==> config.mk <==
export PLATFORM = ihp-sg13g2
export DESIGN_NAME = serial_adder_seq
export DESIGN_NICKNAME = d
export VERILOG_FILES = /design/src/rtl/serial_adder_seq.sv
export SDC_FILE = /design/constraint.sdc
export NUM_CORES = 1
export LEC_CHECK = 0
export ABC_AREA = 1
export BUFFER_PORTS_ARGS = -buffer_cell sg13g2_buf_2
export CAP_MARGIN = 5
export CORE_MARGIN = 20
export CORE_UTILIZATION = 45
export CTS_BUF_LIST = sg13g2_buf_8
export DETAILED_ROUTE_END_ITERATION = 8
export HOLD_SLACK_MARGIN = 0.15
export PLACE_DENSITY_LB_ADDON = 0.08
export SLEW_MARGIN = 20
export SYNTH_ARGS = -nofsm -noshare
export SYNTH_HDL_FRONTEND = slang
export SYNTH_HIERARCHICAL = 1
export SYNTH_SLANG_ARGS = --single-unit
==> constraint.sdc <==
create_clock -name clk -period 1.4 [get_ports clk]
set_clock_uncertainty 0.05 [all_clocks]
set_input_delay 0.14 -clock clk [delete_from_list [all_inputs] [get_ports clk]]
set_output_delay 0.14 -clock clk [all_outputs]
set_load 0.02 [all_outputs]
==> src/rtl/serial_adder_seq.sv <==
// serial_adder_seq: bit-serial adder sequencer driving a gate-level full adder
//
// Adds two WIDTH-bit operands plus carry-in, one bit per clock, LSB first,
// using a single fulladder cell. Handshake is start/busy/done.
//
// Ports:
//   clk    rising-edge clock
//   rst    asynchronous active-high reset
//   start  request, sampled only in IDLE
//   a, b   operands, captured on accepted start
//   cin    carry-in, captured on accepted start
//   busy   high while the addition is running
//   done   one-cycle pulse when sum/cout have just been updated
//   sum    registered sum, held until the next completion
//   cout   registered carry-out, held until the next completion
//   ovf    signed overflow flag, present only with SERIAL_ADDER_OVF_EN defined
//
// Build option: define SERIAL_ADDER_OVF_EN to add the ovf output.

module fulladder (
   input  logic a,
   input  logic b,
   input  logic cin,
   output logic sum,
   output logic cout
);
   logic p, g, t;
   xor x0 (p, a, b);
   xor x1 (sum, p, cin);
   and a0 (g, a, b);
   and a1 (t, p, cin);
   or  o0 (cout, g, t);
endmodule

module serial_adder_seq #(
   parameter int WIDTH = 8
) (
   input  logic             clk,
   input  logic             rst,
   input  logic             start,
   input  logic [WIDTH-1:0] a,
   input  logic [WIDTH-1:0] b,
   input  logic             cin,
   output logic             busy,
   output logic             done,
   output logic [WIDTH-1:0] sum,
   output logic             cout
`ifdef SERIAL_ADDER_OVF_EN
   ,output logic            ovf
`endif
);
   localparam int CW = $clog2(WIDTH) + 1;
   typedef enum logic [1:0] {S_IDLE, S_RUN, S_DONE} state_t;
   state_t           state;
   logic [WIDTH-1:0] sa, sb, acc;
   logic             carry;
   logic [CW-1:0]    cnt;
   logic             fs, fc;
   fulladder u_fa (
      .a    (sa[0]),
      .b    (sb[0]),
      .cin  (carry),
      .sum  (fs),
      .cout (fc)
   );
   always_ff @(posedge clk or posedge rst) begin
      if (rst) begin
         state <= S_IDLE;
         busy  <= 1'b0;
         done  <= 1'b0;
         sum   <= '0;
         cout  <= 1'b0;
         sa    <= '0;
         sb    <= '0;
         acc   <= '0;
         carry <= 1'b0;
         cnt   <= '0;
`ifdef SERIAL_ADDER_OVF_EN
         ovf   <= 1'b0;
`endif
      end else begin
         case (state)
            S_IDLE: begin
               done <= 1'b0;
               if (start) begin
                  sa    <= a;
                  sb    <= b;
                  carry <= cin;
                  cnt   <= '0;
                  busy  <= 1'b1;
                  state <= S_RUN;
               end
            end
            S_RUN: begin
               sa    <= sa >> 1;
               sb    <= sb >> 1;
               carry <= fc;
               acc   <= {fs, acc[WIDTH-1:1]};
               cnt   <= cnt + 1'b1;
               if (cnt == CW'(WIDTH - 1)) begin
                  sum   <= {fs, acc[WIDTH-1:1]};
                  cout  <= fc;
`ifdef SERIAL_ADDER_OVF_EN
                  // on the last bit the carry flop holds the carry into the MSB
                  ovf   <= carry ^ fc;
`endif
                  busy  <= 1'b0;
                  done  <= 1'b1;
                  state <= S_DONE;
               end
            end
            S_DONE: begin
               done  <= 1'b0;
               state <= S_IDLE;
            end
            default: state <= S_IDLE;
         endcase
      end
   end
endmodule

==> impl_metrics.json, run 1 <==
{
  "fmax_mhz": 878.4,
  "cts_buffers": 9,
  "synthCells": 195,
  "die_area_um2": 15880,
  "holdPathEnd": "sa[6]$_DFFE_PP0P_",
  "wl_metal3_um": 2480,
  "rrSetupSlack_ns": 0.26,
  "yosysWarnings": 4,
  "cts_max_path_buffers": 2,
  "firstDrtPassIters": 4,
  "start_kind": "flip-flop",
  "min_from": "a[6]",
  "finalMaxSlewViolations": 0,
  "r2r_start": "state[0]$_DFFE_PP0P_",
  "syn_to_final_growth_pct": 20.65,
  "fp-row-count": 22,
  "ant_nets": 0,
  "wl_per_cell_um": 22.62,
  "fillerInstances": 388,
  "num_io_pins": 31,
  "dp.cells": 237,
  "vias": 1406,
  "grt_use_total": 0.05518,
  "num_tap_cells": 0,
  "fin_crit_ns": 1.138,
  "fin_cells": 259,
  "netlist_area_um2": 3329,
  "fin_util": 0.5654,
  "setup_ws_ns": 0.2615,
  "synth_seq_cells": 41,
  "ctsHoldBuffers": 6,
  "gp_congestion": 0.5034,
  "tightest_slew_ns": 0.2536,
  "grt_first_pass_wirelength_um": 9475,
  "layout_common_cells": "nand2_1, dfrbpq_1, buf_2",
  "setup_viol": 0,
  "grt_pass1_vias": 1508,
  "maxCapViolCount": 0,
  "whs_ns": 0.1520,
  "yosysSeqAreaShare": 0.6033,
  "cts_max_level": 3,
  "drt_iter0_drc": 58,
  "cts_root_buf": "buf_8",
  "cts_sinks": 41,
  "cts_resized": 0,
  "drv_fanout": 0,
  "drt-metal2-wl_um": 3291,
  "fp.coreArea_um2": 7105,
  "via_per_inst": 5.429,
  "irDropWorstVdd_uv": 5953,
  "min_path_cells": 3,
  "final.setup.tns_ns": 0,
  "crit_type": "flip-flop to flip-flop",
  "cp.arrival_ns": 1.13,
  "insertion_delay_ns": 0.17,
  "grt_antenna_before_repair": 0,
  "metal4_length_um": 86,
  "tritoncts": "built",
  "finalInstanceArea_um2": 4017,
  "power_density_nw_per_um2": 1119,
  "ys_types": 19,
  "drive_gt1_frac": 0.2008,
  "io_buffers": 30,
  "fp.dieH_um": 126.0,
  "rsz0062_at_grt": "false",
  "hp-class": "primary input to flip-flop",
  "critPathRequiredTime_ns": 1.39,
  "cp_max_fo": 8,
  "leakagePower_nw": 217.2,
  "reg2reg_depth": 6,
  "slew_headroom": 0.8989,
  "fp.dieW_um": 126.0,
  "routed_wl_um": 5858,
  "grt_overflow": 0,
  "r2r_end": "sa[1]$_DFFE_PP0P_",
  "pre_cts_ws_ns": 0.2664,
  "n_antenna_cell": 0,
  "hpwl_um": 4437,
  "initial_utilization": 0.4686,
  "grt_max_degree": 9,
  "hold_viol_final": 0,
  "placement.cell_area_um2": 3669,
  "power.total_mw": 4.495,
  "synth_nets": 215,
  "synth.avg_cell_area_um2": 17.07,
  "postCtsSetupBuffers": 0,
  "clkTransAtPathRegs_ns": 0.03,
  "drc": 0,
  "fin_crit_sh": 0.8132,
  "outcome": "completed",
  "finalNetCount": 274,
  "end_kind": "flip-flop"
}
-- Yosys cell counts, drive strengths merged --
cell,number,area share
dfrbpq,41,0.60
nand2,45,0.10
nor2,26,0.057
inv,15,0.031
mux2,5,0.027
buf,8,0.026
nor3,13,0.038
nand3,13,0.035
xnor2,1,0.0044
a21oi,12,0.033
o21ai,16,0.044
-- per-layer routing --
| metal | vias up | GRT usage | share of wire |
|---|---|---|---|
| Metal1 | 793 | - | - |
| Metal2 | 595 | 0.1455 | 0.56 |
| Metal3 | 18 | 0.08315 | 0.42 |
| Metal4 | 0 | 0 | 0.015 |
| Metal5 | - | 0 | 0 |
-- layout make-up --
class	count	area, um2	area share
Sequential cell	41	2009	0.5000
Clock buffer	9	212.3	0.05285
Inverter	15	101.6	0.02529
Timing Repair Buffer	56	524.4	0.1305
Clock inverter	7	38.10	0.009485
Multi-Input combinational cell	131	1132	0.2818
-- worst max path at each step --
stage | from | end | cells past startpoint
2_1_floorplan | rst | acc[1]$_DFFE_PP0P_ | 1
3_3_place_gp | state[0]$_DFFE_PP0P_ | sb[2]$_DFFE_PP0P_ | 6
3_5_place_dp | state[0]$_DFFE_PP0P_ | sa[1]$_DFFE_PP0P_ | 6
4_1_cts | state[0]$_DFFE_PP0P_ | sa[1]$_DFFE_PP0P_ | 6
5_1_grt | state[0]$_DFFE_PP0P_ | sa[1]$_DFFE_PP0P_ | 6
6_report | state[0]$_DFFE_PP0P_ | sa[1]$_DFFE_PP0P_ | 6
-- registers in the layout (all words and copies together) (netlist names) --
register,cells
carry,1
done,1
busy,1
state,2
sb,8
cnt,4
cout,1
acc,7
sum,8
sa,8
-- kinds of logic (layout without fill, tap and decap cells) --
logic type                count (synthesis)  in the layout  synth area share
AOI/OAI and AO/OA                        28             28           0.07629
buffers and inverters                    23             87           0.05668
muxes                                     5              5           0.02725
xor gates and xnor gates                  1              1          0.004360
DFF                                      41             41            0.6033
and+or+nand+nor                          97             97            0.2322
-- worst max-delay path, cell delays in order (launching register included) --
cell and delay, ns:
dfrbpq_1 0.21, nand2_2 0.15, inv_8 0.05, buf_1 0.16, buf_1 0.20, nand2_1 0.09, a21oi_1 0.09
-- report_power, final --
part | switching, mW | internal (mW)
sequential | 0.202 | 2.34
clock | 0.310 | 0.487
combinational | 0.679 | 0.474
total | 1.19 | 3.30
(Power assumes the default switching activity.)
==> inputs of run 2 (changes only) <==
Settings changed: ABC_AREA 1 to 0.
Clock period 1.4 ns to 0.93 ns, I/O delays scaled along.
==> impl_metrics.json, run 2 <==
{
  "outcome": "completed",
  "fin_util": 0.6061,
  "leakagePower_nw": 213.0,
  "crit_end": "sum[6]$_DFFE_PP0P_",
  "synthTopCellsByArea": "dfrbpq_1, mux2_1, o21ai_1",
  "synthCells": 145,
  "cts_max_level": 3,
  "layout_commonest_cell": "dfrbpq_1",
  "rsz0062_at_grt": "true",
  "synth_seq_cells": 41,
  "grt_use_total": 0.05121,
  "min_path_cells": 3,
  "firstDrtPassIters": 4,
  "ant_nets": 0,
  "n_antenna_cell": 0,
  "pre_cts_ws_ns": -0.04473,
  "synth_ff_type": "dfrbpq_1",
  "rrSetupSlack_ns": 0.02,
  "swShare": 0.2315,
  "maxCapViolCount": 0,
  "cp.arrival_ns": 0.91,
  "p_sw_mw": 1.683,
  "drc": 0,
  "r2r_end": "sum[6]$_DFFE_PP0P_",
  "finalMaxSlewViolations": 0,
  "grt_antenna_before_repair": 0,
  "drive_gt1_frac": 0.2667,
  "p_int_mw": 5.585,
  "grt_first_pass_wirelength_um": 8870,
  "synth_common_cells": "dfrbpq_1, mux2_1, o21ai_1",
  "cts_root_buf": "buf_8",
  "fmax_mhz": 1098,
  "fp.dieH_um": 126.3,
  "grt_pass1_vias": 1414,
  "initial_utilization": 0.4693,
  "yosys.area.top_type": "dfrbpq_1",
  "routed_wl_um": 5590,
  "fp-row-count": 22,
  "synth.avg_cell_area_um2": 23.12,
  "min_from": "a[3]",
  "synth_top_area_frac": 0.5991,
  "layout_common_cells": "dfrbpq_1, mux2_1, buf_2",
  "synth_nets": 165,
  "hp-class": "primary input to flip-flop",
  "io_buffers": 30,
  "yosysSeqAreaShare": 0.5991,
  "yosysWarnings": 4,
  "highest_layer": "Metal4",
  "fin_crit_sh": 0.9797,
  "cp_slowest_stage_delay_ns": 0.17,
  "grt_overflow": 0,
  "seqPwrFrac": 0.521,
  "setup_ws_ns": 0.01890,
  "netlist_area_um2": 3353,
  "fin_crit_ns": 0.9111,
  "critPathRequiredTime_ns": 0.93,
  "fin_cells": 225,
  "fp.coreArea_um2": 7145,
  "hold_viol_final": 0,
  "num_io_pins": 31,
  "crit_slowest_cell": "dfrbpq_1",
  "cts_buffers": 9,
  "clkPwrFrac": 0.166,
  "crit_chain": "nand2b_2 > or3_1 > buf_8 > inv_16 > mux2_1",
  "wl_metal3_um": 2439,
  "p_comb_frac": 0.314,
  "top_regs": "sa x8, sb x8, sum x8",
  "grt_max_degree": 9,
  "power.total_mw": 7.268,
  "final.setup.tns_ns": 0,
  "end_kind": "flip-flop",
  "num_tap_cells": 0,
  "crit_type": "flip-flop to flip-flop",
  "syn_to_final_growth_pct": 29.17,
  "tritoncts": "built",
  "finalNetCount": 240,
  "gp_congestion": 0.5293,
  "hpwl_um": 4248,
  "whs_ns": 0.1550,
  "metal4_length_um": 136,
  "power_density_nw_per_um2": 1678,
  "dp.cells": 196,
  "startpoint": "state[1]$_DFFE_PP0P_",
  "cts_sinks": 41,
  "cp_max_fo": 8,
  "cts_max_path_buffers": 2,
  "die_area_um2": 15960,
  "reg2reg_depth": 5,
  "drt_iter0_drc": 51,
  "insertion_delay_ns": 0.17,
  "drv_fanout": 0,
  "drt-metal2-wl_um": 3014,
  "clkTransAtPathRegs_ns": 0.03,
  "irDropWorstVdd_uv": 10820,
  "ys_types": 20,
  "finalInstanceArea_um2": 4331,
  "via_per_inst": 5.671,
  "setup_viol": 0,
  "vias": 1276,
  "start_kind": "flip-flop",
  "placement.cell_area_um2": 3848,
  "r2r_start": "state[1]$_DFFE_PP0P_",
  "post-synth-top-count-cell": "dfrbpq_1",
  "slew_headroom": 0.9375,
  "wl_per_cell_um": 24.84,
  "fp.dieW_um": 126.3,
  "tightest_slew_ns": 0.1567
}
run 2: cell count changes after synthesis, moves of 4 or more:
cell / before / now
a21oi_1: 12 / 2
a22oi_1: 0 / 12
inv_1: 12 / 5
mux2_1: 5 / 36
nand2_1: 41 / 4
nand2_2: 4 / 0
nand3_1: 13 / 3
nor2_1: 26 / 5
nor2b_1: 0 / 5
nor3_1: 12 / 1
run 2: layout make-up:
type / instances / area [um2]
clock buffer: 9 / 212.3
fill: 352 / 2814
clock inverter: 7 / 38.10
timing repair buffer: 71 / 821.9
inverter: 6 / 63.50
multi-input combinational: 91 / 1185
sequential: 41 / 2010
run 2: cell families after synthesis:
group,count (synthesis),synth area share
buffers and inverters,13,0.04871
xor gates and xnor gates,2,0.008659
muxes,36,0.1948
DFF,41,0.5991
AOI/OAI and AO/OA,31,0.09133
and+or+nand+nor,22,0.05737
run 2: worst min-delay path by stage:
stage,to,slack (ns)
5_1_grt,sa[5]$_DFFE_PP0P_,0.16
2_1_floorplan,carry$_DFFE_PP0P_,0.18
3_5_place_dp,sa[6]$_DFFE_PP0P_,0.25
3_3_place_gp,busy$_DFFE_PP0P_,0.24
6_report,sa[3]$_DFFE_PP0P_,0.16
4_1_cts,sa[3]$_DFFE_PP0P_,0.15
run 2: repair_timing:
action / in CTS / in global routing
pin swaps: 0 / 3
hold endpoints to repair: 14 / 0
setup buffers: 0 / 2
resized for setup: 1 / 6
endpoints found under the setup margin: 7 / 27
hold buffers: 11 / 0
run 2: worst max-delay path, delay by kind of cell (launching register included):
family,cells,cell delay (ns)
mux,1,0.15
buf+inv,2,0.13
simple gates,2,0.29
flops,1,0.17
run 2: power by group through the flow:
stage | clock network, mW | registers (mW) | logic (mW)
floorplan | 0 | 3.87 | 1.45
global placement | 0 | 3.79 | 2.16
detailed placement | 0 | 3.81 | 2.20
CTS | 1.22 | 3.79 | 2.24
global route | 1.30 | 3.84 | 2.47
finish | 1.20 | 3.78 | 2.28
run 2: routing by layer:
layer | vias to the layer above | GRT usage
Metal1 | 709 | -
Metal5 | - | 0
Metal2 | 549 | 0.1328
Metal4 | 0 | 0.0009014
Metal3 | 18 | 0.07836
==> inputs of run 3 (changes only) <==
Settings changed: PLACE_DENSITY from default to 0.76, PLACE_DENSITY_LB_ADDON 0.08 to default, SETUP_SLACK_MARGIN from default to 0.5.
==> impl_metrics.json, run 3 (synthesized netlist as in run 2, its figures left out) <==
{
  "violations": "negative setup slack",
  "routed_wl_um": 6516,
  "layout_commonest_cell": "mux2_1",
  "drt_iter0_drc": 88,
  "tritoncts": "built",
  "insertion_delay_ns": 0.17,
  "n_antenna_cell": 0,
  "via_per_inst": 5.830,
  "gp_congestion": 0.5298,
  "crit_type": "flip-flop to flip-flop",
  "pre_cts_ws_ns": -0.02500,
  "drc": 0,
  "initial_utilization": 0.4693,
  "syn_to_final_growth_pct": 45.02,
  "io_buffers": 30,
  "die_area_um2": 15960,
  "irDropWorstVdd_uv": 7942,
  "drt-metal2-wl_um": 3622,
  "wl_metal3_um": 2681,
  "slew_headroom": 0.9493,
  "cts_root_buf": "buf_8",
  "whs_ns": 0.08455,
  "grt_first_pass_wirelength_um": 9633,
  "drive_gt1_frac": 0.4232,
  "end_kind": "flip-flop",
  "fillerInstances": 302,
  "rsz0062_at_grt": "true",
  "cts_buffers": 9,
  "grt_pass1_vias": 1464,
  "start_kind": "flip-flop",
  "layout_common_cells": "mux2_1, buf_8, buf_2",
  "drv_fanout": 0,
  "outcome": "complete, but fails checks",
  "power.total_mw": 8.425,
  "hold_viol_final": 0,
  "cts_max_level": 3,
  "fin_crit_sh": 1.046,
  "finalNetCount": 256,
  "clkTransAtPathRegs_ns": 0.03,
  "power_density_nw_per_um2": 1733,
  "critPathRequiredTime_ns": 0.94,
  "metal4_length_um": 213,
  "ant_nets": 0,
  "cts_max_path_buffers": 2,
  "finalMaxSlewViolations": 0,
  "cts_sinks": 41,
  "fp.dieH_um": 126.3,
  "grt_overflow": 0,
  "setup_ws_ns": -0.04242,
  "num_tap_cells": 0,
  "vias": 1405,
  "fp.coreArea_um2": 7145,
  "grt_antenna_before_repair": 0,
  "placement.cell_area_um2": 3825,
  "leakagePower_nw": 197.1,
  "maxCapViolCount": 0,
  "tightest_slew_ns": 0.1271,
  "wl_per_cell_um": 27.04,
  "cp_max_fo": 5,
  "cp.arrival_ns": 0.98,
  "fin_util": 0.6805,
  "hpwl_um": 4396,
  "top_regs": "sa x8, sb x8, sum x8",
  "finalInstanceArea_um2": 4863,
  "grt_use_total": 0.05579,
  "fp-row-count": 22,
  "setup_viol": 8,
  "hp-class": "primary input to flip-flop",
  "fmax_mhz": 1028,
  "firstDrtPassIters": 4,
  "fp.dieW_um": 126.3,
  "fin_crit_ns": 0.9724,
  "grt_max_degree": 9,
  "num_io_pins": 31
}
## run 3: changes by cell type in the layout (fill, tap and decap cells not counted), sizes merged
cell / before / now
dlygate4sd3: 11 / 0
buf: 69 / 96
## run 3: layout make-up
class                           instances  area [um2]  share of cell area
Clock buffer                            9       212.3             0.04366
Multi-Input combinational cell         91        1216              0.2500
Inverter                                6       76.20             0.01567
Clock inverter                          7       38.10            0.007836
Sequential cell                        41        2034              0.4183
Timing Repair Buffer                   87        1286              0.2646
## run 3: repair_timing
action	in CTS	in global routing
endpoints found under the hold margin	11	11
gates resized for setup	54	26
endpoints found under the setup margin	77	54
pin swaps	10	11
setup buffers	14	16
## run 3: final timing paths
check | from | to | slack (ns) | cells past startpoint
worst max-delay path | state[0]$_DFFE_PP0P_ | sb[6]$_DFFE_PP0P_ | -0.04 | 5
worst min-delay path | a[7] | sa[7]$_DFFE_PP0P_ | 0.08 | 3
worst max register to register | state[0]$_DFFE_PP0P_ | sb[6]$_DFFE_PP0P_ | -0.04 | 5
worst min register to register | sb[7]$_DFFE_PP0P_ | sb[7]$_DFFE_PP0P_ | 0.26 | 2
max in group asynchronous | rst | sum[4]$_DFFE_PP0P_ | 0.52 | 4
min in group asynchronous | rst | acc[2]$_DFFE_PP0P_ | 0.09 | 2
## run 3: where the power goes
group	total, mW	switching (mW)	internal (mW)
Clock	1.21	0.480	0.733
Combinational	3.32	1.13	2.19
Sequential	3.89	0.355	3.54
Total	8.42	1.96	6.46
## run 3: stage by stage
step / std cells / setup TNS, ns
finish: 241 / -0.08674
global route: 241 / -1.247
CTS: 225 / -0.06664
detailed placement: 195 / -0.2501
global placement: 195 / 0
floorplan: 145 / -0.7768
## run 3: critical path, cell delays in order (launching register included)
cell and delay (ns):
dfrbpq_2 0.22, buf_2 0.09, nor2b_2 0.12, buf_2 0.11
mux2_1 0.16, mux2_1 0.11
## run 3: routing by layer
metal,vias to the layer above,part of all wire,track usage
Metal5,-,0,0
Metal4,0,0.033,0
Metal3,27,0.41,0.08307
Metal2,630,0.56,0.1487
Metal1,748,-,-
